This design was run with modified .lib files in place of the original ASAP7 PDK's. Gate delays, capacitances and power were changed (see the excerpt below), so these are not the results of the original ASAP7. The PDK's .lef, .gds and wire RC files are unchanged.

**config.mk**
```make
export PLATFORM = asap7
export DESIGN_NAME = hd_transfer_ctrl_flat
export DESIGN_NICKNAME = d
export VERILOG_FILES = /design/src/rtl/hd_transfer_ctrl_pkg.sv /design/src/rtl/hd_transfer_ctrl_if.sv /design/src/rtl/hd_transfer_ctrl_hd_port_mux.sv /design/src/rtl/hd_transfer_ctrl.sv /design/src/flat_wrapper.sv
export SDC_FILE = /design/constraint.sdc
export NUM_CORES = 1
export LEC_CHECK = 0
export BC_NLDM_LIB_FILES = /design/modified/asap7sc7p5t_AO_RVT_FF_nldm_211120.lib /design/modified/asap7sc7p5t_INVBUF_RVT_FF_nldm_220122.lib /design/modified/asap7sc7p5t_OA_RVT_FF_nldm_211120.lib /design/modified/asap7sc7p5t_SIMPLE_RVT_FF_nldm_211120.lib /design/modified/asap7sc7p5t_SEQ_RVT_FF_nldm_220123.lib
export BUFFER_PORTS_ARGS = -buffer_cell BUFx4_ASAP7_75t_R
export CAP_MARGIN = 30
export CORE_MARGIN = 2.5
export CORE_UTILIZATION = 52
export CORNER = BC
export DETAILED_ROUTE_END_ITERATION = 6
export PLACE_DENSITY_LB_ADDON = 0.12
export SETUP_SLACK_MARGIN = 10.0
export SYNTH_ARGS = -nofsm -noshare
export SYNTH_HDL_FRONTEND = slang
export SYNTH_SLANG_ARGS = --single-unit
```
**constraint.sdc**
```tcl
# times in ps, capacitances in fF
create_clock -name clk -period 530 [get_ports clk]
set_input_delay 106 -clock clk [delete_from_list [all_inputs] [get_ports clk]]
set_output_delay 106 -clock clk [all_outputs]
set_load 5 [all_outputs]
```
**src/rtl/hd_transfer_ctrl_pkg.sv**
```systemverilog
// Shared widths, FSM encoding and the disk/memory bounds check for the HD block-transfer engine.
// Combinational helpers only; no latency, no backpressure.
package hd_transfer_ctrl_pkg;

    localparam int DATA_WIDTH = 32;
    localparam int ADDR_WIDTH = 15;
    localparam int DISK_SIZE  = 4096;
    localparam int HD_AW      = 12;
    localparam int LEN_W      = 13;
    localparam int REGION     = 2048;
    localparam int SUM_W      = LEN_W + ADDR_WIDTH + 1;

    localparam logic DIR_LOAD = 1'b0;
    localparam logic DIR_SAVE = 1'b1;

    typedef enum logic [1:0] {
        ST_IDLE = 2'd0,
        ST_RD   = 2'd1,
        ST_WR   = 2'd2,
        ST_DONE = 2'd3
    } state_t;

    // Sums are taken wide enough that base+length can never wrap.
    function automatic logic range_err(input logic [HD_AW-1:0]      hb,
                                       input logic [ADDR_WIDTH-1:0] mb,
                                       input logic [LEN_W-1:0]      len);
        logic [SUM_W-1:0] hd_end;
        logic [SUM_W-1:0] mem_end;
        hd_end  = SUM_W'(hb) + SUM_W'(len);
        mem_end = SUM_W'(mb) + SUM_W'(len);
        return (hd_end > SUM_W'(DISK_SIZE)) || (mem_end > SUM_W'(2**ADDR_WIDTH));
    endfunction

endpackage

```
**src/rtl/hd_transfer_ctrl_if.sv**
```systemverilog
// Bundle of control, CPU-disk, HD and memory signals around the transfer engine.
// master = environment (control unit, CPU, memories); slave = the engine.
interface hd_transfer_ctrl_if;
    import hd_transfer_ctrl_pkg::*;

    logic                  start;
    logic                  dir;
    logic [HD_AW-1:0]      hd_base;
    logic [ADDR_WIDTH-1:0] mem_base;
    logic [LEN_W-1:0]      length;
    logic                  busy;
    logic                  done;
    logic                  err;
    logic [DATA_WIDTH-1:0] cpu_hd_addr;
    logic [DATA_WIDTH-1:0] cpu_hd_wdata;
    logic                  cpu_hd_we;
    logic                  cpu_stall;
    logic [DATA_WIDTH-1:0] hd_addr;
    logic [DATA_WIDTH-1:0] hd_wdata;
    logic                  hd_we;
    logic [DATA_WIDTH-1:0] hd_rdata;
    logic [ADDR_WIDTH-1:0] mem_addr;
    logic [DATA_WIDTH-1:0] mem_wdata;
    logic                  mem_we;
    logic [DATA_WIDTH-1:0] mem_rdata;

    modport master (
        output start, dir, hd_base, mem_base, length,
        output cpu_hd_addr, cpu_hd_wdata, cpu_hd_we,
        output hd_rdata, mem_rdata,
        input  busy, done, err, cpu_stall,
        input  hd_addr, hd_wdata, hd_we,
        input  mem_addr, mem_wdata, mem_we
    );

    modport slave (
        input  start, dir, hd_base, mem_base, length,
        input  cpu_hd_addr, cpu_hd_wdata, cpu_hd_we,
        input  hd_rdata, mem_rdata,
        output busy, done, err, cpu_stall,
        output hd_addr, hd_wdata, hd_we,
        output mem_addr, mem_wdata, mem_we
    );

endinterface

```
**src/rtl/hd_transfer_ctrl_hd_port_mux.sv**
```systemverilog
// Combinational CPU/DMA mux for the single HD port; DMA owns the port whenever sel (cpu_stall) is high.
// Zero latency; a stalled CPU write is simply not forwarded and must be held by the CPU.
module hd_port_mux
    import hd_transfer_ctrl_pkg::*;
(
    input  logic                  sel,
    input  logic [DATA_WIDTH-1:0] cpu_addr,
    input  logic [DATA_WIDTH-1:0] cpu_wdata,
    input  logic                  cpu_we,
    input  logic [DATA_WIDTH-1:0] dma_addr,
    input  logic [DATA_WIDTH-1:0] dma_wdata,
    input  logic                  dma_we,
    output logic [DATA_WIDTH-1:0] hd_addr,
    output logic [DATA_WIDTH-1:0] hd_wdata,
    output logic                  hd_we
);

    assign hd_addr  = sel ? dma_addr  : cpu_addr;
    assign hd_wdata = sel ? dma_wdata : cpu_wdata;
    assign hd_we    = sel ? dma_we    : cpu_we;

endmodule

```
**src/rtl/hd_transfer_ctrl.sv**
```systemverilog
// Copies a block between disk and memory one word per RD/WR pair: 2N+1 busy cycles incl. DONE.
// start is only sampled in IDLE; while busy the CPU disk port is stalled and DMA drives the HD.
module hd_transfer_ctrl
    import hd_transfer_ctrl_pkg::*;
(
    input  logic              clk,
    input  logic              rst_n,
    hd_transfer_ctrl_if.slave bus
);

    state_t                state_q,    state_d;
    logic [LEN_W-1:0]      cnt_q,      cnt_d;
    logic [LEN_W-1:0]      len_q,      len_d;
    logic [HD_AW-1:0]      hd_base_q,  hd_base_d;
    logic [ADDR_WIDTH-1:0] mem_base_q, mem_base_d;
    logic                  dir_q,      dir_d;
    logic                  err_q,      err_d;

    logic [DATA_WIDTH-1:0] hd_ptr;
    logic [ADDR_WIDTH-1:0] mem_ptr;
    logic [DATA_WIDTH-1:0] dma_hd_addr;
    logic [DATA_WIDTH-1:0] dma_hd_wdata;
    logic                  dma_hd_we;
    logic                  stall;

    always_ff @(posedge clk or negedge rst_n) begin
        if (!rst_n) begin
            state_q    <= ST_IDLE;
            cnt_q      <= '0;
            len_q      <= '0;
            hd_base_q  <= '0;
            mem_base_q <= '0;
            dir_q      <= DIR_LOAD;
            err_q      <= 1'b0;
        end else begin
            state_q    <= state_d;
            cnt_q      <= cnt_d;
            len_q      <= len_d;
            hd_base_q  <= hd_base_d;
            mem_base_q <= mem_base_d;
            dir_q      <= dir_d;
            err_q      <= err_d;
        end
    end

    always_comb begin
        state_d    = state_q;
        cnt_d      = cnt_q;
        len_d      = len_q;
        hd_base_d  = hd_base_q;
        mem_base_d = mem_base_q;
        dir_d      = dir_q;
        err_d      = err_q;
        case (state_q)
            ST_IDLE: begin
                if (bus.start) begin
                    dir_d      = bus.dir;
                    hd_base_d  = bus.hd_base;
                    mem_base_d = bus.mem_base;
                    len_d      = bus.length;
                    cnt_d      = '0;
                    err_d      = range_err(bus.hd_base, bus.mem_base, bus.length);
                    state_d    = (err_d || bus.length == '0) ? ST_DONE : ST_RD;
                end
            end
            ST_RD: state_d = ST_WR;
            ST_WR: begin
                cnt_d   = cnt_q + 1'b1;
                state_d = (cnt_d == len_q) ? ST_DONE : ST_RD;
            end
            default: begin
                state_d = ST_IDLE;
                err_d   = 1'b0;
            end
        endcase
    end

    // Source and destination share the same offset, so one pointer per port serves both phases.
    assign hd_ptr  = DATA_WIDTH'(hd_base_q) + DATA_WIDTH'(cnt_q);
    assign mem_ptr = mem_base_q + ADDR_WIDTH'(cnt_q);

    always_comb begin
        bus.busy      = (state_q != ST_IDLE);
        bus.done      = (state_q == ST_DONE);
        bus.err       = (state_q == ST_DONE) && err_q;
        stall         = bus.busy || (bus.start && state_q == ST_IDLE);
        dma_hd_addr   = '0;
        dma_hd_wdata  = '0;
        dma_hd_we     = 1'b0;
        bus.mem_addr  = '0;
        bus.mem_wdata = '0;
        bus.mem_we    = 1'b0;
        if (state_q == ST_RD || state_q == ST_WR) begin
            dma_hd_addr  = hd_ptr;
            bus.mem_addr = mem_ptr;
        end
        if (state_q == ST_WR) begin
            if (dir_q == DIR_LOAD) begin
                bus.mem_we    = 1'b1;
                bus.mem_wdata = bus.hd_rdata;
            end else begin
                dma_hd_we    = 1'b1;
                dma_hd_wdata = bus.mem_rdata;
            end
        end
    end

    assign bus.cpu_stall = stall;

    hd_port_mux u_hd_port_mux (
        .sel       (stall),
        .cpu_addr  (bus.cpu_hd_addr),
        .cpu_wdata (bus.cpu_hd_wdata),
        .cpu_we    (bus.cpu_hd_we),
        .dma_addr  (dma_hd_addr),
        .dma_wdata (dma_hd_wdata),
        .dma_we    (dma_hd_we),
        .hd_addr   (bus.hd_addr),
        .hd_wdata  (bus.hd_wdata),
        .hd_we     (bus.hd_we)
    );

endmodule

```
**src/flat_wrapper.sv**
```systemverilog
// flat-port wrapper written by rule: the top's interface ports become plain ports
module hd_transfer_ctrl_flat import hd_transfer_ctrl_pkg::*;
  (clk, rst_n, bus_start, bus_dir, bus_hd_base, bus_mem_base, bus_length, bus_cpu_hd_addr, bus_cpu_hd_wdata, bus_cpu_hd_we, bus_hd_rdata, bus_mem_rdata, bus_busy, bus_done, bus_err, bus_cpu_stall, bus_hd_addr, bus_hd_wdata, bus_hd_we, bus_mem_addr, bus_mem_wdata, bus_mem_we);
  hd_transfer_ctrl_if bus_i ();
  input  logic clk;
  input  logic rst_n;
  input wire logic [$bits(bus_i.start)-1:0] bus_start;
  input wire logic [$bits(bus_i.dir)-1:0] bus_dir;
  input wire logic [$bits(bus_i.hd_base)-1:0] bus_hd_base;
  input wire logic [$bits(bus_i.mem_base)-1:0] bus_mem_base;
  input wire logic [$bits(bus_i.length)-1:0] bus_length;
  input wire logic [$bits(bus_i.cpu_hd_addr)-1:0] bus_cpu_hd_addr;
  input wire logic [$bits(bus_i.cpu_hd_wdata)-1:0] bus_cpu_hd_wdata;
  input wire logic [$bits(bus_i.cpu_hd_we)-1:0] bus_cpu_hd_we;
  input wire logic [$bits(bus_i.hd_rdata)-1:0] bus_hd_rdata;
  input wire logic [$bits(bus_i.mem_rdata)-1:0] bus_mem_rdata;
  output wire logic [$bits(bus_i.busy)-1:0] bus_busy;
  output wire logic [$bits(bus_i.done)-1:0] bus_done;
  output wire logic [$bits(bus_i.err)-1:0] bus_err;
  output wire logic [$bits(bus_i.cpu_stall)-1:0] bus_cpu_stall;
  output wire logic [$bits(bus_i.hd_addr)-1:0] bus_hd_addr;
  output wire logic [$bits(bus_i.hd_wdata)-1:0] bus_hd_wdata;
  output wire logic [$bits(bus_i.hd_we)-1:0] bus_hd_we;
  output wire logic [$bits(bus_i.mem_addr)-1:0] bus_mem_addr;
  output wire logic [$bits(bus_i.mem_wdata)-1:0] bus_mem_wdata;
  output wire logic [$bits(bus_i.mem_we)-1:0] bus_mem_we;
  assign bus_i.start = bus_start;
  assign bus_i.dir = bus_dir;
  assign bus_i.hd_base = bus_hd_base;
  assign bus_i.mem_base = bus_mem_base;
  assign bus_i.length = bus_length;
  assign bus_i.cpu_hd_addr = bus_cpu_hd_addr;
  assign bus_i.cpu_hd_wdata = bus_cpu_hd_wdata;
  assign bus_i.cpu_hd_we = bus_cpu_hd_we;
  assign bus_i.hd_rdata = bus_hd_rdata;
  assign bus_i.mem_rdata = bus_mem_rdata;
  assign bus_busy = bus_i.busy;
  assign bus_done = bus_i.done;
  assign bus_err = bus_i.err;
  assign bus_cpu_stall = bus_i.cpu_stall;
  assign bus_hd_addr = bus_i.hd_addr;
  assign bus_hd_wdata = bus_i.hd_wdata;
  assign bus_hd_we = bus_i.hd_we;
  assign bus_mem_addr = bus_i.mem_addr;
  assign bus_mem_wdata = bus_i.mem_wdata;
  assign bus_mem_we = bus_i.mem_we;
  hd_transfer_ctrl u_core (.clk(clk), .rst_n(rst_n), .bus(bus_i));
endmodule
```
**asap7_excerpts/config.mk**
```make
# Excerpt of asap7/config.mk
# The design's config.mk overrides what is set with ?=.
export DONT_USE_CELLS          = *x1p*_ASAP7* *xp*_ASAP7*
export DONT_USE_CELLS          += SDF* ICG*
export IO_PLACER_H             ?= M4
export IO_PLACER_V             ?= M5
export PLACE_DENSITY ?= 0.60
export MIN_ROUTING_LAYER       ?= M2
export MIN_CLK_ROUTING_LAYER   ?= M4
export MAX_ROUTING_LAYER       ?= M7
```
**asap7_excerpts/tech.lef**
```lef
# Excerpt of asap7/lef/asap7_tech_1x_201209.lef
LAYER M1
  TYPE ROUTING ;
  DIRECTION VERTICAL ;
  PITCH 0.036 ;
  WIDTH 0.018 ;
END M1
LAYER M2
  TYPE ROUTING ;
  DIRECTION HORIZONTAL ;
  WIDTH 0.018 ;
  PITCH 0.045 0.036 ;
END M2
LAYER M3
  TYPE ROUTING ;
  DIRECTION VERTICAL ;
  PITCH 0.036 ;
  WIDTH 0.018 ;
END M3
LAYER M4
  TYPE ROUTING ;
  DIRECTION HORIZONTAL ;
  PITCH 0.048 ;
  WIDTH 0.024 ;
END M4
LAYER M5
  TYPE ROUTING ;
  DIRECTION VERTICAL ;
  PITCH 0.048 ;
  WIDTH 0.024 ;
END M5
LAYER M6
  TYPE ROUTING ;
  DIRECTION HORIZONTAL ;
  PITCH 0.064 ;
  WIDTH 0.032 ;
END M6
LAYER M7
  TYPE ROUTING ;
  DIRECTION VERTICAL ;
  PITCH 0.064 ;
  WIDTH 0.032 ;
  TYPE ROUTING ;
  DIRECTION VERTICAL ;
END M7
# Excerpt of asap7/lef/asap7sc7p5t_28_R_1x_220121a.lef
SITE asap7sc7p5t
  CLASS CORE ;
  SIZE 0.054 BY 0.270 ;
END asap7sc7p5t
```
**asap7_excerpts/setRC.tcl**
```tcl
# Excerpt of asap7/setRC.tcl
# kohm/um and fF/um, for estimates until the routed wires are extracted.
set_layer_rc -layer M2 -resistance 4.62311E-02 -capacitance 1.84542E-01
set_layer_rc -layer M3 -resistance 3.63251E-02 -capacitance 1.53955E-01
set_layer_rc -layer M4 -resistance 2.03083E-02 -capacitance 1.89434E-01
set_layer_rc -layer M5 -resistance 1.93005E-02 -capacitance 1.71593E-01
set_layer_rc -layer M6 -resistance 1.18619E-02 -capacitance 1.76146E-01
set_layer_rc -layer M7 -resistance 1.25311E-02 -capacitance 1.47030E-01
set_wire_rc -signal -resistance 3.23151E-02 -capacitance 1.73323E-01
set_wire_rc -clock -resistance 5.13971E-02 -capacitance 1.44549E-01
```
**asap7_excerpts/modified/cells.lib**
```liberty
/* modified .lib (not the original values) */
/* An excerpt, not the whole library; the values are the modified ones that the flow read. Cells:
   for some kinds of gate, the type with the most total area after synthesis of the first run. It
   also covers part of the worst setup path after synthesis of the first run. Some of that path's
   arcs have their delay table, with only the index points near the path's slews and loads. Where
   several tables fit an arc's edges, the slowest sets its delay; tables that set no delay on this
   path are left out. The other tables are samples, cut to their first index points. All files have
   the units and conditions of the first. Other cells, attributes and tables are omitted. */
/* /design/modified/asap7sc7p5t_AO_RVT_FF_nldm_211120.lib (modified) */
library (asap7sc7p5t_AO_RVT_FF_nldm_211120) {
  delay_model : table_lookup;
  capacitive_load_unit (1,ff);
  leakage_power_unit : "1pW";
  time_unit : "1ps";
  voltage_unit : "1V";
  nom_voltage : 0.77;
  lu_table_template (delay_template_7x7_x1) {
    variable_1 : input_net_transition;
    variable_2 : total_output_net_capacitance;
  }
  power_lut_template (power_template_7x7_x1) {
    variable_1 : input_transition_time;
    variable_2 : total_output_net_capacitance;
  }
  cell (AO21x1_ASAP7_75t_R) {
    area : 0.08748;
    leakage_power () {
      value : 147.627;
    }
    pin (Y) {
      direction : output;
      function : "(A1 * A2) + (B)";
      internal_power () {
        related_pin : "B";
        when : "(!A1 * !A2)";
        rise_power (power_template_7x7_x1) {
          index_1 ("5, 10, 20");
          index_2 ("0.72, 1.44, 2.88");
          values ( \
            "0.0959135, 0.100426, 0.104339", \
            "0.0913081, 0.0950211, 0.0990713", \
            "0.0886116, 0.0919773, 0.0962546" \
          );
        }
      }
    }
    pin (A1) {
      direction : input;
      capacitance : 0.694409;
    }
    pin (A2) {
      direction : input;
      capacitance : 0.710274;
    }
    pin (B) {
      direction : input;
      capacitance : 0.710599;
    }
  }
  cell (AO22x1_ASAP7_75t_R) {
    area : 0.13122;
    pin (Y) {
      direction : output;
      function : "(A1 * A2) + (B1 * B2)";
      timing () {
        related_pin : "B1";
        timing_sense : positive_unate;
        timing_type : combinational;
        when : "(!A1 * A2 * B2)";
        cell_rise (delay_template_7x7_x1) {
          index_1 ("5, 10");
          index_2 ("1.44, 2.88, 5.76");
          values ( \
            "14.3762, 17.9281, 24.3977", \
            "15.1204, 18.6731, 25.1415" \
          );
        }
      }
    }
    pin (A1) {
      direction : input;
      capacitance : 0.464936;
    }
    pin (A2) {
      direction : input;
      capacitance : 0.505224;
    }
    pin (B1) {
      direction : input;
      capacitance : 0.492224;
    }
    pin (B2) {
      direction : input;
      capacitance : 0.522064;
    }
  }
}
/* /design/modified/asap7sc7p5t_INVBUF_RVT_FF_nldm_220122.lib (modified) */
library (asap7sc7p5t_INVBUF_RVT_FF_nldm_211120) {
  lu_table_template (delay_template_7x7_x1) {
    variable_1 : input_net_transition;
    variable_2 : total_output_net_capacitance;
  }
  cell (BUFx2_ASAP7_75t_R) {
    area : 0.0729;
    leakage_power () {
      value : 80.0203;
    }
    pin (Y) {
      direction : output;
      function : "A";
      timing () {
        related_pin : "A";
        timing_sense : positive_unate;
        timing_type : combinational;
        cell_fall (delay_template_7x7_x1) {
          index_1 ("20, 40, 80");
          index_2 ("2.88, 5.76, 11.52");
          values ( \
            "20.1756, 23.9266, 30.7553", \
            "25.0107, 28.8896, 35.808", \
            "31.7472, 35.733, 42.8429" \
          );
        }
      }
    }
    pin (A) {
      direction : input;
      capacitance : 0.698221;
    }
  }
  cell (INVx1_ASAP7_75t_R) {
    area : 0.04374;
    leakage_power () {
      value : 59.6876;
    }
    pin (Y) {
      direction : output;
      function : "!A";
      timing () {
        related_pin : "A";
        timing_sense : negative_unate;
        timing_type : combinational;
        cell_rise (delay_template_7x7_x1) {
          index_1 ("5, 10, 20, 40");
          index_2 ("0.72, 1.44, 2.88, 5.76");
          values ( \
            "4.47881, 6.18182, 9.51658, 16.094", \
            "5.75337, 7.632, 10.9517, 17.5634", \
            "7.55712, 10.0525, 13.9846, 20.5998", \
            "10.0769, 13.386, 18.6534, 26.6295" \
          );
        }
      }
    }
    pin (A) {
      direction : input;
      capacitance : 0.779436;
    }
  }
}
/* /design/modified/asap7sc7p5t_OA_RVT_FF_nldm_211120.lib (modified) */
library (asap7sc7p5t_OA_RVT_FF_nldm_211120) {
  lu_table_template (delay_template_7x7_x1) {
    variable_1 : input_net_transition;
    variable_2 : total_output_net_capacitance;
  }
  cell (OA21x2_ASAP7_75t_R) {
    area : 0.10206;
    leakage_power () {
      value : 149.175;
    }
    pin (Y) {
      direction : output;
      function : "(A1 * B) + (A2 * B)";
      timing () {
        related_pin : "A1";
        timing_sense : positive_unate;
        timing_type : combinational;
        cell_rise (delay_template_7x7_x1) {
          index_1 ("5, 10");
          index_2 ("1.44, 2.88, 5.76");
          values ( \
            "8.83686, 10.2666, 12.7158", \
            "9.66258, 11.0927, 13.5399" \
          );
        }
      }
    }
    pin (A1) {
      direction : input;
      capacitance : 0.760579;
    }
    pin (A2) {
      direction : input;
      capacitance : 0.797643;
    }
    pin (B) {
      direction : input;
      capacitance : 0.782675;
    }
  }
}
/* /design/modified/asap7sc7p5t_SIMPLE_RVT_FF_nldm_211120.lib (modified) */
library (asap7sc7p5t_SIMPLE_RVT_FF_nldm_250407) {
  lu_table_template (delay_template_7x7) {
    variable_1 : input_net_transition;
    variable_2 : total_output_net_capacitance;
  }
  power_lut_template (power_template_7x7) {
    variable_1 : input_transition_time;
    variable_2 : total_output_net_capacitance;
  }
  cell (AND2x2_ASAP7_75t_R) {
    area : 0.08748;
    cell_leakage_power : 127.031;
    leakage_power () {
      value : 127.031;
    }
    pin (Y) {
      direction : output;
      function : "(A * B)";
      timing () {
        related_pin : "A";
        timing_sense : positive_unate;
        timing_type : combinational;
        cell_rise (delay_template_7x7) {
          index_1 ("5, 10, 20");
          index_2 ("1.44, 2.88, 5.76");
          values ( \
            "13.9268, 16.3115, 20.4251", \
            "14.8564, 17.2388, 21.347", \
            "16.5154, 18.9104, 23.0308" \
          );
        }
      }
      internal_power () {
        related_pin : "B";
        rise_power (power_template_7x7) {
          index_1 ("5, 10, 20");
          index_2 ("1.44, 2.88, 5.76");
          values ( \
            "0.323385, 0.334184, 0.344579", \
            "0.318496, 0.327935, 0.339381", \
            "0.312342, 0.31818, 0.33044" \
          );
        }
      }
    }
    pin (A) {
      direction : input;
      capacitance : 0.593803;
    }
    pin (B) {
      direction : input;
      capacitance : 0.605862;
    }
  }
  cell (MAJx2_ASAP7_75t_R) {
    area : 0.13122;
    cell_leakage_power : 181.365;
    leakage_power () {
      value : 181.365;
    }
    pin (Y) {
      direction : output;
      function : "(A * B) + (A * C) + (B * C)";
      timing () {
        related_pin : "C";
        timing_sense : positive_unate;
        timing_type : combinational;
        when : "(!A * B)";
        cell_fall (delay_template_7x7) {
          index_1 ("5, 10, 20, 40, 80");
          index_2 ("1.44, 2.88");
          values ( \
            "19.8683, 22.4643", \
            "21.2494, 23.843", \
            "23.7406, 26.3287", \
            "27.7594, 30.4165", \
            "33.5486, 36.3549" \
          );
        }
      }
    }
    pin (A) {
      direction : input;
      capacitance : 0.627085;
    }
    pin (B) {
      direction : input;
      capacitance : 1.18816;
    }
    pin (C) {
      direction : input;
      capacitance : 1.02321;
    }
  }
  cell (NAND2x1_ASAP7_75t_R) {
    area : 0.08748;
    cell_leakage_power : 72.2926;
    leakage_power () {
      value : 72.2926;
    }
    pin (Y) {
      direction : output;
      function : "(!A) + (!B)";
      timing () {
        related_pin : "A";
        timing_sense : negative_unate;
        timing_type : combinational;
        cell_rise (delay_template_7x7) {
          index_1 ("5, 10");
          index_2 ("0.72, 1.44, 2.88");
          values ( \
            "7.057, 8.87905, 12.4209", \
            "8.54852, 10.3815, 13.9474" \
          );
        }
      }
    }
    pin (A) {
      direction : input;
      capacitance : 0.949502;
    }
    pin (B) {
      direction : input;
      capacitance : 0.950884;
    }
  }
  cell (NOR2x1_ASAP7_75t_R) {
    area : 0.08748;
    cell_leakage_power : 49.5427;
    leakage_power () {
      value : 49.5427;
    }
    pin (Y) {
      direction : output;
      function : "(!A * !B)";
      timing () {
        related_pin : "A";
        timing_sense : negative_unate;
        timing_type : combinational;
        cell_rise (delay_template_7x7) {
          index_1 ("5, 10");
          index_2 ("0.72, 1.44, 2.88");
          values ( \
            "5.21697, 6.66946, 9.51034", \
            "6.15405, 7.6529, 10.508" \
          );
        }
      }
    }
    pin (A) {
      direction : input;
      capacitance : 1.20928;
    }
    pin (B) {
      direction : input;
      capacitance : 1.22565;
    }
  }
  cell (OR2x2_ASAP7_75t_R) {
    area : 0.08748;
    cell_leakage_power : 153.791;
    leakage_power () {
      value : 153.791;
    }
    pin (Y) {
      direction : output;
      function : "(A) + (B)";
      timing () {
        related_pin : "A";
        timing_sense : positive_unate;
        timing_type : combinational;
        cell_fall (delay_template_7x7) {
          index_1 ("10, 20, 40");
          index_2 ("1.44, 2.88, 5.76");
          values ( \
            "17.0939, 19.4508, 23.3875", \
            "19.2394, 21.5972, 25.5296", \
            "22.5417, 24.978, 29.0177" \
          );
        }
      }
    }
    pin (A) {
      direction : input;
      capacitance : 0.528189;
    }
    pin (B) {
      direction : input;
      capacitance : 0.526279;
    }
  }
  cell (TIEHIx1_ASAP7_75t_R) {
    area : 0.04374;
    cell_leakage_power : 1.49618;
    leakage_power () {
      value : 1.49618;
    }
    pin (H) {
      direction : output;
      function : "1";
    }
  }
  cell (XNOR2x2_ASAP7_75t_R) {
    area : 0.16038;
    cell_leakage_power : 219.198;
    leakage_power () {
      value : 219.198;
    }
    pin (Y) {
      direction : output;
      function : "(A * B) + (!A * !B)";
      timing () {
        related_pin : "B";
        timing_sense : non_unate;
        timing_type : combinational;
        cell_rise (delay_template_7x7) {
          index_1 ("5, 10");
          index_2 ("1.44, 2.88, 5.76");
          values ( \
            "16.4271, 18.2683, 21.5586", \
            "17.6159, 19.4514, 22.7456" \
          );
        }
      }
    }
    pin (A) {
      direction : input;
      capacitance : 1.01731;
    }
    pin (B) {
      direction : input;
      capacitance : 0.95348;
    }
  }
}
/* /design/modified/asap7sc7p5t_SEQ_RVT_FF_nldm_220123.lib (modified) */
library (asap7sc7p5t_SEQ_RVT_FF_nldm_220123) {
  lu_table_template (delay_template_7x7) {
    variable_1 : input_net_transition;
    variable_2 : total_output_net_capacitance;
  }
  power_lut_template (passive_power_template_7x1) {
    variable_1 : input_transition_time;
  }
  cell (DFFASRHQNx1_ASAP7_75t_R) {
    area : 0.37908;
    leakage_power () {
      value : 305.074;
    }
    pin (QN) {
      direction : output;
      function : "IQN";
      timing () {
        related_pin : "CLK";
        timing_sense : non_unate;
        timing_type : rising_edge;
        cell_fall (delay_template_7x7) {
          index_1 ("5, 10, 20");
          index_2 ("2.88, 5.76");
          values ( \
            "44.4188, 53.5704", \
            "45.8798, 55.0287", \
            "48.5441, 57.6935" \
          );
        }
      }
    }
    pin (CLK) {
      direction : input;
      capacitance : 0.543404;
      internal_power () {
        when : "(!D * !RESETN * !SETN * !QN)";
        rise_power (passive_power_template_7x1) {
          index_1 ("5, 10, 20");
          values ( \
            "0.21408, 0.210982, 0.207982" \
          );
        }
      }
    }
    pin (D) {
      direction : input;
      capacitance : 0.673303;
    }
    pin (RESETN) {
      direction : input;
      capacitance : 0.867142;
    }
    pin (SETN) {
      direction : input;
      capacitance : 1.25762;
    }
    ff (IQN,IQNN) {
      clear : "!SETN";
      clocked_on : "CLK";
      next_state : "!D";
      preset : "!RESETN";
    }
  }
}
```
The following results are with the modified .lib, not the original.
Use of the excerpt's cells after synthesis of the first run

Instances and area:

| library cell                  | number | area (µm²) |
|---|---|---|
| DFFASRHQNx1                   | 57     | 21.608 |
| AND2x2                        | 87     | 7.611 |
| AO21x1                        | 84     | 7.348 |
| XNOR2x2                       | 45     | 7.217 |
| AO22x1                        | 46     | 6.036 |
| MAJx2                         | 43     | 5.642 |
| NOR2x1                        | 49     | 4.287 |
| BUFx2                         | 48     | 3.499 |
| OA21x2                        | 25     | 2.552 |
| OR2x2                         | 23     | 2.012 |
| INVx1                         | 33     | 1.443 |
| NAND2x1                       | 15     | 1.312 |
| TIEHIx1                       | 1      | 0.044 |
| types not in the excerpt (28) | 193    | 25.253 |
| total                         | 749    | 95.864 |

Cell delays on the worst setup path before layout of the first run

OpenSTA, ideal clock, no wires.

Path kind: register to output
Clock arrival at the launching flip-flop: 0.0 ps

Arc by arc:

| library cell | timing arc | edge in and out | input slew (ps) | fanout | load (fF) | cell delay (ps) |
|---|---|---|---|---|---|---|
| DFFASRHQNx1  | CLK to QN  | rise to fall    | 0.0             | 6      | 4.58      | 48.4 |
| BUFx2        | A to Y     | fall to fall    | 33.2            | 10     | 8.69      | 30.7 |
| OR2x2        | A to Y     | fall to fall    | 24.6            | 1      | 1.57      | 20.2 |
| FAx1         | CI to CON  | fall to rise    | 8.4             | 1      | 0.78      | 15.0 |
| INVx1        | A to Y     | rise to fall    | 30.9            | 2      | 2.59      | 13.7 |
| MAJx2        | C to Y     | fall to fall    | 17.0            | 1      | 1.02      | 22.2 |
| MAJx2        | C to Y     | fall to fall    | 8.5             | 1      | 0.78      | 19.6 |
| INVx1        | A to Y     | fall to rise    | 7.7             | 1      | 1.57      | 7.2 |
| FAx1         | CI to CON  | rise to fall    | 10.1            | 2      | 1.80      | 17.4 |
| INVx1        | A to Y     | fall to rise    | 28.0            | 1      | 1.57      | 11.8 |
| FAx1         | CI to CON  | rise to fall    | 14.3            | 2      | 2.03      | 19.7 |
| MAJx2        | C to Y     | fall to fall    | 32.9            | 1      | 1.02      | 25.6 |
| MAJx2        | C to Y     | fall to fall    | 8.4             | 2      | 2.04      | 21.9 |
| MAJx2        | C to Y     | fall to fall    | 10.9            | 1      | 1.02      | 20.7 |
| MAJx2        | C to Y     | fall to fall    | 8.4             | 2      | 2.04      | 21.9 |
| MAJx2        | C to Y     | fall to fall    | 10.9            | 1      | 1.02      | 20.7 |
| MAJx2        | C to Y     | fall to fall    | 8.4             | 1      | 0.86      | 19.8 |
| XNOR2x2      | B to Y     | fall to rise    | 7.8             | 1      | 0.49      | 15.9 |
| AO22x1       | B1 to Y    | rise to rise    | 5.0             | 1      | 5.00      | 22.7 |

Data arrival time: 395.1 ps
Data required time: 424.0 ps
Setup slack: 28.9 ps

The following results are with the modified .lib, not the original.
==> impl_metrics.env, run 1 <==
export IMPL_sequential_to_total_area_share_from_yosys_stat=0.2254
export IMPL_clkSlewWorstSetupHoldPaths_ps=18
export IMPL_starting_density_of_the_core=0.5367
export IMPL_first_pass_grt_wire_length_mm=4.456
export IMPL_cp_required_ps=424
export IMPL_kind_of_start_point_of_the_critical_path="flip-flop"
export IMPL_setup_violations_final=0
export IMPL_cts_max_level=3
export IMPL_final_net_count=1242
export IMPL_top_count_cell_post_synth="AND2x2_ASAP7_75t_R"
export IMPL_ys_types=41
export IMPL_finalHoldViolations=0
export IMPL_worstPathMaxFanout=2
export IMPL_slowest_stage="DFFASRHQNx1_ASAP7_75t_R"
export IMPL_critical_path_cell_chain="OR2x2, FAx1, INVx1, MAJx2, MAJx2, INVx2, FAx1, INVx1, FAx1, MAJx2, MAJx2, MAJx2, MAJx2, MAJx2, MAJx2, XNOR2x2, AO22x2, BUFx6f"
export IMPL_tritoncts="done"
export IMPL_slew_limit_headroom=0.4695
export IMPL_routedWlPerCell_um=2.630
export IMPL_synth_top_cells_by_area="DFFASRHQNx1_ASAP7_75t_R, AND2x2_ASAP7_75t_R, AO21x1_ASAP7_75t_R, XNOR2x2_ASAP7_75t_R, XOR2x2_ASAP7_75t_R"
export IMPL_routed_via_count=8326
export IMPL_finish_utilization=0.7260
export IMPL_amount_of_wire_on_m3_after_detailed_routing_mm=1.376
export IMPL_syn_mean_instance_area_um2=0.1280
export IMPL_drc=0
export IMPL_globalplace_congestion=0.5686
export IMPL_final_setup_skew_ps=3.508
export IMPL_cts_made_buffers=9
export IMPL_placed_cell_area_um2=126.9
export IMPL_synth_top_cells_by_count="AND2x2_ASAP7_75t_R, AO21x1_ASAP7_75t_R, DFFASRHQNx1_ASAP7_75t_R"
export IMPL_antennaDiodeCount=0
export IMPL_syn_inst=749
export IMPL_drt_wl_total_mm=3.066
export IMPL_cts_hold_fix_buffers=0
export IMPL_layout_drive_gt1_share=0.5796
export IMPL_cellLeakagePower_nw=110.8
export IMPL_ys_warn_count=1
export IMPL_slowest_delay_ps=42
export IMPL_drt_antenna_violating_nets=0
export IMPL_max_clock_freq_ghz=1.899
export IMPL_route_m4_wl_um=407
export IMPL_category_of_the_most_critical_setup_path="flip-flop to primary output"
export IMPL_setup_worst_path_end_class="primary output"
export IMPL_cts_root_buf="BUFx4_ASAP7_75t_R"
export IMPL_global_route_overflow_total=0
export IMPL_cellPowerDensity_nw_per_um2=11540
export IMPL_place_hpwl_mm=2.602
export IMPL_grt_pass1_vias=7540
export IMPL_kind_of_path_behind_the_tightest_hold_check="flip-flop to flip-flop"
export IMPL_tritoncts_sinks=57
export IMPL_layout_cell_area_non_filler_um2=129.7
export IMPL_core_region_area_um2=178.6
export IMPL_detail_route_first_pass_iterations=4
export IMPL_post_synth_instance_area_um2=95.86
export IMPL_timing_final_crit_period_ps=526.5
export IMPL_peakVddDrop_mv=4.838
export IMPL_grt_use_total=0.1031
export IMPL_postSynth_topFlopCell="DFFASRHQNx1_ASAP7_75t_R"
export IMPL_num_fill_cells=906
export IMPL_layout_worst_path_cycle_share=0.9934
export IMPL_cts_root_to_sink_buffers=2
export IMPL_die_width_um=18.58
export IMPL_clk_latency_ps=48
export IMPL_status="finished, final reports clean"
export IMPL_rows=49
export IMPL_crit_top_cell="MAJx2_ASAP7_75t_R"
export IMPL_drt_m2_wl_mm=1.002
export IMPL_fp_dieH_um=18.58
export IMPL_ys_async_sr_fraction=1.000
export IMPL_port_buffer_count=289
export IMPL_synth_top_cell_area_share=0.2254
export IMPL_yosys_area_top_type="DFFASRHQNx1_ASAP7_75t_R"
export IMPL_drv_slew=0
export IMPL_area_growth_synth_to_final_pct=35.27
export IMPL_rsz0062_at_grt="yes"
export IMPL_synth_seq_cells=57
export IMPL_io_pins=290
export IMPL_largest_net_degree_at_the_start_of_global_routing=85
export IMPL_avgViaCountPerCell=7.141
export IMPL_dieArea_um2=345.1
export IMPL_drt_initial_drc_count=231
export IMPL_cap_viol_max_count=0
export IMPL_worst_endpoint_arrival_ps=421
export IMPL_worstMarginPinSlew_ps=169.8
## cell families after synthesis
| family | synth area share |
|---|---|
| and+or+nand+nor | 0.2335 |
| AOI/OAI and AO/OA | 0.2554 |
| xor gates and xnor gates | 0.1524 |
| buffers and inverters | 0.06129 |
| DFF | 0.2254 |
| adders and majority gates | 0.07163 |
| other | 0.0004563 |
## state kept, by name, indices dropped and copies added (netlist names)
signal / count
u_core.err_q: 1
u_core.mem_base_q: 15
u_core.len_q: 13
u_core.dir_q: 1
u_core.hd_base_q: 12
u_core.state_q: 2
u_core.cnt_q: 13
## power breakdown
part / switching (mW) / internal (mW) / leakage, nW
Sequential: 0.106 / 0.158 / 10.2
Combinational: 0.652 / 0.453 / 98.9
Clock: 0.0731 / 0.0541 / 1.70
## repair_timing
| action | CTS | global route |
|---|---|---|
| hold endpoints to repair | 0 | 0 |
| setup buffers | 6 | 2 |
| pin swaps | 4 | 4 |
| setup endpoints to repair | 2 | 3 |
| gates resized for setup | 4 | 3 |
## cell usage in the layout, fill, tap and decap left out, drive strengths merged, types with 9 or more instances in the layout
| cell type | count |
|---|---|
| AND2 | 88 |
| AND3 | 13 |
| AND4 | 14 |
| AO21 | 84 |
| AO22 | 46 |
| AOI21 | 10 |
| BUF | 314 |
| DFFASRHQN | 57 |
| INV | 39 |
| MAJ | 43 |
| NAND2 | 15 |
| NOR2 | 49 |
| OA21 | 25 |
| OA211 | 13 |
| OAI21 | 16 |
| OR2 | 24 |
| OR3 | 18 |
| OR4 | 9 |
| TIEHI | 57 |
| XNOR2 | 46 |
| XOR2 | 45 |
## critical path, delay by kind of cell, from the launching register on
| kind | cells | cell delay, ps |
|---|---|---|
| buffers and inverters | 4 | 45 |
| AND/OR/NAND/NOR | 1 | 20 |
| flip-flops | 1 | 42 |
| adder cells (fa/ha/maj) | 11 | 232 |
| XOR/XNOR | 1 | 15 |
| AO/OA/AOI/OAI | 1 | 16 |
## metrics by stage
step           total power, mW  hold slack, ps  instances  setup slack (ps)  TNS [ps]
2_1_floorplan            1.075           43.98        805             28.93         0
3_3_place_gp             1.357           45.30       1142             41.08         0
3_5_place_dp             1.365           45.43       1142             39.11         0
4_1_cts                  1.499           45.59       1164             6.018         0
5_1_grt                  1.555           46.30       1166            -8.296    -9.043
6_report                 1.497           45.89       1166             3.492         0
## final cells by class
class / count / area, µm² / area share
repair buffers: 303 / 30.88 / 0.2381
multi-input cells: 601 / 68.37 / 0.5272
tie cells: 57 / 2.493 / 0.01923
clock buffers: 11 / 1.531 / 0.01181
flip-flops and latches: 57 / 21.61 / 0.1666
clock inverters: 5 / 0.3937 / 0.003036
well taps: 98 / 2.858 / 0.02204
inverters: 34 / 1.545 / 0.01192
## worst paths after layout
kind | start | end | slack, ps | cells after the start
min | u_core.err_q$_DFFE_PN0P_ | u_core.err_q$_DFFE_PN0P_ | 46 | 2
max reg2reg | u_core.cnt_q[1]$_DFFE_PN0P_ | u_core.state_q[1]$_DFFE_PN0P_ | 240 | 10
max in group asynchronous | rst_n | u_core.hd_base_q[8]$_DFFE_PN0P_ | 416 | 1
min reg2reg | u_core.err_q$_DFFE_PN0P_ | u_core.err_q$_DFFE_PN0P_ | 46 | 2
max | u_core.cnt_q[0]$_DFFE_PN0P_ | bus_hd_addr[12] | 3 | 18
min in group asynchronous | rst_n | u_core.mem_base_q[10]$_DFFE_PN0P_ | 69 | 1
## per-layer routing
metal	GRT usage	vias up	part of all wire
M1	-	3180	-
M3	0.1963	642	0.45
M6	0	0	0
M2	0.2017	4297	0.33
M5	0.05451	2	0.091
M7	0	-	0
M4	0.05478	205	0.13
(Power assumes the default switching activity.)
==> run 2: changes to the inputs <==
--- a/config.mk
+++ b/config.mk
@@ -13,6 +13,7 @@
 export CORNER = BC
 export DETAILED_ROUTE_END_ITERATION = 6
 export PLACE_DENSITY_LB_ADDON = 0.12
+export RECOVER_POWER = 25
 export SETUP_SLACK_MARGIN = 10.0
 export SYNTH_ARGS = -nofsm -noshare
 export SYNTH_HDL_FRONTEND = slang
The following results are with the modified .lib, not the original.
==> run 2 against run 1 <==
Effect of this change:
- non-clock buffer count unchanged
- die area stayed put
- critical path type unchanged
- sequential share of layout area hardly changed
- flip-flop and latch count stayed put
- critical endpoint unchanged
==> impl_metrics.env, run 2 (synthesis gave the netlist of run 1 again) <==
export IMPL_tritoncts="done"
export IMPL_layout_top_registers="u_core.mem_base_q: 15 flops, u_core.cnt_q: 13 flops, u_core.len_q: 13 flops"
export IMPL_status="finished, final reports clean"
export IMPL_drt_antenna_violating_nets=0
export IMPL_globalplace_congestion=0.5686
export IMPL_final_setup_skew_ps=3.508
export IMPL_worstPathMaxFanout=2
export IMPL_peakVddDrop_mv=4.838
export IMPL_final_net_count=1242
export IMPL_grt_use_m2=0.2017
export IMPL_grt_use_total=0.1031
export IMPL_timing_critical_path_buf_inv=4
export IMPL_slowest_stage="DFFASRHQNx1_ASAP7_75t_R"
export IMPL_avgViaCountPerCell=7.140
export IMPL_layout_worst_path_cycle_share=0.9934
export IMPL_kind_of_start_point_of_the_critical_path="flip-flop"
export IMPL_largest_register_ff_count=15
export IMPL_core_region_area_um2=178.6
export IMPL_routedWlPerCell_um=2.629
export IMPL_route_m4_wl_um=407
export IMPL_most_frequent_standard_cell_in_the_layout_excluding_fill_and_tap_cells="BUFx4_ASAP7_75t_R"
export IMPL_use_m3=0.1963
export IMPL_cellLeakagePower_nw=110.8
export IMPL_timing_final_crit_period_ps=526.5
export IMPL_fp_dieH_um=18.58
export IMPL_drt_wl_total_mm=3.065
export IMPL_place_hpwl_mm=2.602
export IMPL_cts_made_buffers=9
export IMPL_kind_of_path_behind_the_tightest_hold_check="flip-flop to flip-flop"
export IMPL_die_width_um=18.58
export IMPL_cts_hold_fix_buffers=0
export IMPL_global_route_overflow_total=0
export IMPL_place_inst=1142
export IMPL_tritoncts_sinks=57
export IMPL_first_pass_grt_wire_length_mm=4.456
export IMPL_worst_endpoint_arrival_ps=421
export IMPL_rsz0062_at_grt="yes"
export IMPL_max_flop_register="u_core.mem_base_q"
export IMPL_cellPowerDensity_nw_per_um2=11550
export IMPL_finalHoldViolations=0
export IMPL_most_common_layout_cells="BUFx4_ASAP7_75t_R, AND2x2_ASAP7_75t_R, AO21x1_ASAP7_75t_R"
export IMPL_clk_latency_ps=48
export IMPL_cp_required_ps=424
export IMPL_starting_density_of_the_core=0.5367
export IMPL_finish_utilization=0.7259
export IMPL_gr_max_usage_layer="M2"
export IMPL_total_power_mw=1.497
export IMPL_cap_viol_max_count=0
export IMPL_setup_violations_final=0
export IMPL_cts_root_buf="BUFx4_ASAP7_75t_R"
export IMPL_worstMarginPinSlew_ps=215.2
export IMPL_dieArea_um2=345.1
export IMPL_area_growth_synth_to_final_pct=35.24
export IMPL_drt_m2_wl_mm=1.002
export IMPL_setup_worst_path_end_class="primary output"
export IMPL_slowest_delay_ps=42
export IMPL_amount_of_wire_on_m3_after_detailed_routing_mm=1.376
export IMPL_layout_drive_gt1_share=0.5796
export IMPL_largest_net_degree_at_the_start_of_global_routing=85
export IMPL_max_clock_freq_ghz=1.899
export IMPL_clkSlewWorstSetupHoldPaths_ps=18
export IMPL_cts_max_level=3
export IMPL_port_buffer_count=289
export IMPL_category_of_the_most_critical_setup_path="flip-flop to primary output"
export IMPL_drc=0
export IMPL_worst_path_dominant_cell_family="adder cells"
export IMPL_grt_pass1_vias=7540
export IMPL_rows=49
export IMPL_hold_slack_ps=45.89
export IMPL_drt_initial_drc_count=231
export IMPL_critical_path_cell_chain="OR2x2, FAx1, INVx1, MAJx2, MAJx2, INVx2, FAx1, INVx1, FAx1, MAJx2, MAJx2, MAJx2, MAJx2, MAJx2, MAJx2, XNOR2x2, AO22x2, BUFx6f"
export IMPL_cts_root_to_sink_buffers=2
export IMPL_routed_via_count=8325
export IMPL_detail_route_first_pass_iterations=4
export IMPL_global_route_usage_m4=0.05478
export IMPL_antennaDiodeCount=0
export IMPL_drv_slew=0
export IMPL_io_pins=290
export IMPL_finish_cell_count_without_fillers=1166
export IMPL_crit_top_cell="MAJx2_ASAP7_75t_R"
export IMPL_slew_limit_headroom=0.3276
-- run 2: area by class of cell --
class,count,area (µm²)
fillers,905,48.96
repair buffers,303,30.85
clock inverters,5,0.3937
clock buffers,11,1.531
flip-flops and latches,57,21.61
inverters,34,1.545
tie cells,57,2.493
well taps,98,2.858
multi-input cells,601,68.37
-- run 2: where the power goes --
part / total (mW) / switching [mW] / internal [mW]
Clock: 0.127 / 0.0731 / 0.0541
Sequential: 0.264 / 0.106 / 0.158
Combinational: 1.11 / 0.652 / 0.453
Total: 1.50 / 0.832 / 0.665
-- run 2: path summary, 6_finish.rpt --
check	from	endpoint	depth (start not counted)	slack, ps
max in group asynchronous	rst_n	u_core.hd_base_q[8]$_DFFE_PN0P_	1	387
max	u_core.cnt_q[0]$_DFFE_PN0P_	bus_hd_addr[12]	18	3
min	u_core.err_q$_DFFE_PN0P_	u_core.err_q$_DFFE_PN0P_	2	46
min reg2reg	u_core.err_q$_DFFE_PN0P_	u_core.err_q$_DFFE_PN0P_	2	46
max reg2reg	u_core.cnt_q[1]$_DFFE_PN0P_	u_core.state_q[1]$_DFFE_PN0P_	10	240
min in group asynchronous	rst_n	u_core.mem_base_q[10]$_DFFE_PN0P_	1	90
-- run 2: per-stage QoR --
stage	setup WS (ps)	TNS (ps)	area (µm²)
after global placement	41.08	0	126.9
final	3.492	0	129.6
after CTS	6.018	0	129.4
after detailed placement	39.11	0	126.9
after floorplan	28.93	0	98.31
after global routing	-8.296	-9.043	129.6
-- run 2: repair_timing --
item / in CTS / in global routing
pin swaps: 4 / 4
endpoints found under the hold margin: 0 / 0
resized for setup: 4 / 3
setup endpoints to repair: 2 / 3
setup buffers: 6 / 2
-- run 2: worst min-delay path: cells and delay by family (launching register included) --
kind | cells | cell delay, ps
flip-flops | 1 | 41
AND/OR/NAND/NOR | 1 | 7
AO/OA/AOI/OAI | 1 | 11
-- run 2: layer usage --
layer	vias up	share of wire
M6	0	0
M7	-	0
M5	2	0.091
M2	4296	0.33
M4	205	0.13
M3	642	0.45
M1	3180	-
==> run 3: changes to the inputs <==
--- a/config.mk
+++ b/config.mk
@@ -11,6 +11,7 @@
 export CORE_MARGIN = 2.5
 export CORE_UTILIZATION = 52
 export CORNER = BC
+export CTS_BUF_LIST = BUFx4_ASAP7_75t_R
 export DETAILED_ROUTE_END_ITERATION = 6
 export PLACE_DENSITY_LB_ADDON = 0.12
 export RECOVER_POWER = 25
The following results are with the modified .lib, not the original.
==> run 3 against run 2 <==
Effect of this change:
- via count is 0.64% higher
- critical path depth stayed put
- die area stayed put
- final cell count stayed put
- core utilization is 0.27 points lower
- critical endpoint unchanged
- largest power group unchanged
==> impl_metrics.env, run 3 (synthesis gave the netlist of run 1 again) <==
export IMPL_status="finished, final reports clean"
export IMPL_fp_dieH_um=18.58
export IMPL_rows=49
export IMPL_starting_density_of_the_core=0.5367
export IMPL_drt_initial_drc_count=226
export IMPL_drt_wl_total_mm=3.046
export IMPL_cts_made_buffers=9
export IMPL_drt_antenna_violating_nets=0
export IMPL_layout_worst_path_cycle_share=0.9897
export IMPL_routed_via_count=8378
export IMPL_hold_slack_ps=45.86
export IMPL_dieArea_um2=345.1
export IMPL_cts_root_to_sink_buffers=2
export IMPL_setup_violations_final=0
export IMPL_area_growth_synth_to_final_pct=34.74
export IMPL_drc=0
export IMPL_num_fill_cells=910
export IMPL_finalHoldViolations=0
export IMPL_timing_final_crit_period_ps=524.6
export IMPL_r2r_setup_slack_ps=240
export IMPL_io_pins=290
export IMPL_finish_utilization=0.7232
export IMPL_routedWlPerCell_um=2.612
export IMPL_finish_cell_count_without_fillers=1166
export IMPL_cp_required_ps=424
export IMPL_antennaDiodeCount=0
export IMPL_max_clock_freq_ghz=1.906
export IMPL_most_common_layout_cells="BUFx4_ASAP7_75t_R, AND2x2_ASAP7_75t_R, AO21x1_ASAP7_75t_R"
export IMPL_kind_of_path_behind_the_tightest_hold_check="flip-flop to flip-flop"
export IMPL_final_net_count=1242
export IMPL_clk_latency_ps=48
export IMPL_die_width_um=18.58
export IMPL_max_flop_register="u_core.mem_base_q"
export IMPL_layout_drive_gt1_share=0.5787
export IMPL_layout_cell_area_non_filler_um2=129.2
export IMPL_avgViaCountPerCell=7.185
export IMPL_clkSlewWorstSetupHoldPaths_ps=18
export IMPL_largest_register_ff_count=15
export IMPL_peakVddDrop_mv=4.827
export IMPL_tritoncts="done"
export IMPL_globalplace_congestion=0.5686
export IMPL_place_inst=1142
export IMPL_cts_root_buf="BUFx4_ASAP7_75t_R"
export IMPL_port_buffer_count=289
export IMPL_grt_use_total=0.1029
export IMPL_place_hpwl_mm=2.602
export IMPL_final_setup_skew_ps=3.409
export IMPL_placed_cell_area_um2=126.9
export IMPL_tritoncts_sinks=57
export IMPL_first_pass_grt_wire_length_mm=4.449
export IMPL_slew_limit_headroom=0.3430
export IMPL_category_of_the_most_critical_setup_path="flip-flop to primary output"
export IMPL_setup_worst_path_end_class="primary output"
export IMPL_cts_max_level=3
export IMPL_most_frequent_standard_cell_in_the_layout_excluding_fill_and_tap_cells="BUFx4_ASAP7_75t_R"
export IMPL_detail_route_first_pass_iterations=4
export IMPL_cellLeakagePower_nw=110.4
export IMPL_cellPowerDensity_nw_per_um2=11410
export IMPL_kind_of_start_point_of_the_critical_path="flip-flop"
export IMPL_worstPathMaxFanout=2
export IMPL_global_route_overflow_total=0
export IMPL_grt_pass1_vias=7568
export IMPL_largest_net_degree_at_the_start_of_global_routing=85
export IMPL_core_region_area_um2=178.6
export IMPL_worstMarginPinSlew_ps=210.2
export IMPL_layout_top_registers="u_core.mem_base_q: 15 flops, u_core.cnt_q: 13 flops, u_core.len_q: 13 flops"
export IMPL_rsz0062_at_grt="yes"
export IMPL_cap_viol_max_count=0
export IMPL_worst_endpoint_arrival_ps=419
export IMPL_drv_slew=0
run 3: cell types whose count changed in the layout (fill, tap and decap cells not counted):
cell,before,now
BUFx24_ASAP7_75t_R,1,0
BUFx8_ASAP7_75t_R,1,0
INVx1_ASAP7_75t_R,32,33
INVx4_ASAP7_75t_R,1,2
run 3: what timing repair did:
item	in CTS	in global routing
setup endpoints to repair	2	3
hold buffers	0	0
pin swaps	4	4
gates resized for setup	4	3
setup buffers	7	1
run 3: cell type report:
cell class	instances	area, µm²	share of cell area
clock buffers	9	0.9185	0.007111
clock inverters	7	0.5249	0.004064
inverters	34	1.545	0.01197
multi-input cells	601	68.37	0.5293
flip-flops and latches	57	21.61	0.1673
well taps	98	2.858	0.02212
tie cells	57	2.493	0.01930
repair buffers	303	30.85	0.2389
run 3: path summary, 6_finish.rpt:
kind	from	to	depth (start not counted)
worst max-delay path	u_core.cnt_q[0]$_DFFE_PN0P_	bus_hd_addr[12]	18
worst min-delay path	u_core.err_q$_DFFE_PN0P_	u_core.err_q$_DFFE_PN0P_	2
worst max register to register	u_core.cnt_q[1]$_DFFE_PN0P_	u_core.state_q[1]$_DFFE_PN0P_	10
worst min register to register	u_core.err_q$_DFFE_PN0P_	u_core.err_q$_DFFE_PN0P_	2
max in group asynchronous	rst_n	u_core.mem_base_q[0]$_DFFE_PN0P_	1
min in group asynchronous	rst_n	u_core.mem_base_q[10]$_DFFE_PN0P_	1
run 3: metal layers:
metal | up-vias | routed length (µm) | global-route usage
M1 | 3179 | - | -
M2 | 4305 | 987 | 0.2012
M3 | 683 | 1365 | 0.1961
M4 | 209 | 416 | 0.05444
M5 | 2 | 276 | 0.05439
M6 | 0 | 0 | 0
M7 | - | 0 | 0
run 3: report_power, final:
group	internal (mW)	switching [mW]	total (mW)
Combinational	0.453	0.650	1.10
Clock	0.0336	0.0726	0.106
Sequential	0.158	0.106	0.264
run 3: critical path, stage by stage, from the launching register on:
cell and delay, ps:
DFFASRHQNx1_ASAP7_75t_R 42, OR2x2_ASAP7_75t_R 20, FAx1_ASAP7_75t_R 15, INVx1_ASAP7_75t_R 12
MAJx2_ASAP7_75t_R 22, MAJx2_ASAP7_75t_R 21, INVx2_ASAP7_75t_R 6, FAx1_ASAP7_75t_R 17
INVx1_ASAP7_75t_R 13, FAx1_ASAP7_75t_R 21, MAJx2_ASAP7_75t_R 27, MAJx2_ASAP7_75t_R 23
MAJx2_ASAP7_75t_R 22, MAJx2_ASAP7_75t_R 22, MAJx2_ASAP7_75t_R 21, MAJx2_ASAP7_75t_R 20
XNOR2x2_ASAP7_75t_R 15, AO22x2_ASAP7_75t_R 16, BUFx6f_ASAP7_75t_R 14
run 3: stage by stage:
step           setup TNS (ps)  total power, mW  worst slack (ps)
6_report                    0            1.473             5.444
3_3_place_gp                0            1.357             41.08
2_1_floorplan               0            1.075             28.93
5_1_grt                -7.262            1.533            -6.604
3_5_place_dp                0            1.365             39.11
4_1_cts                     0            1.478             7.719
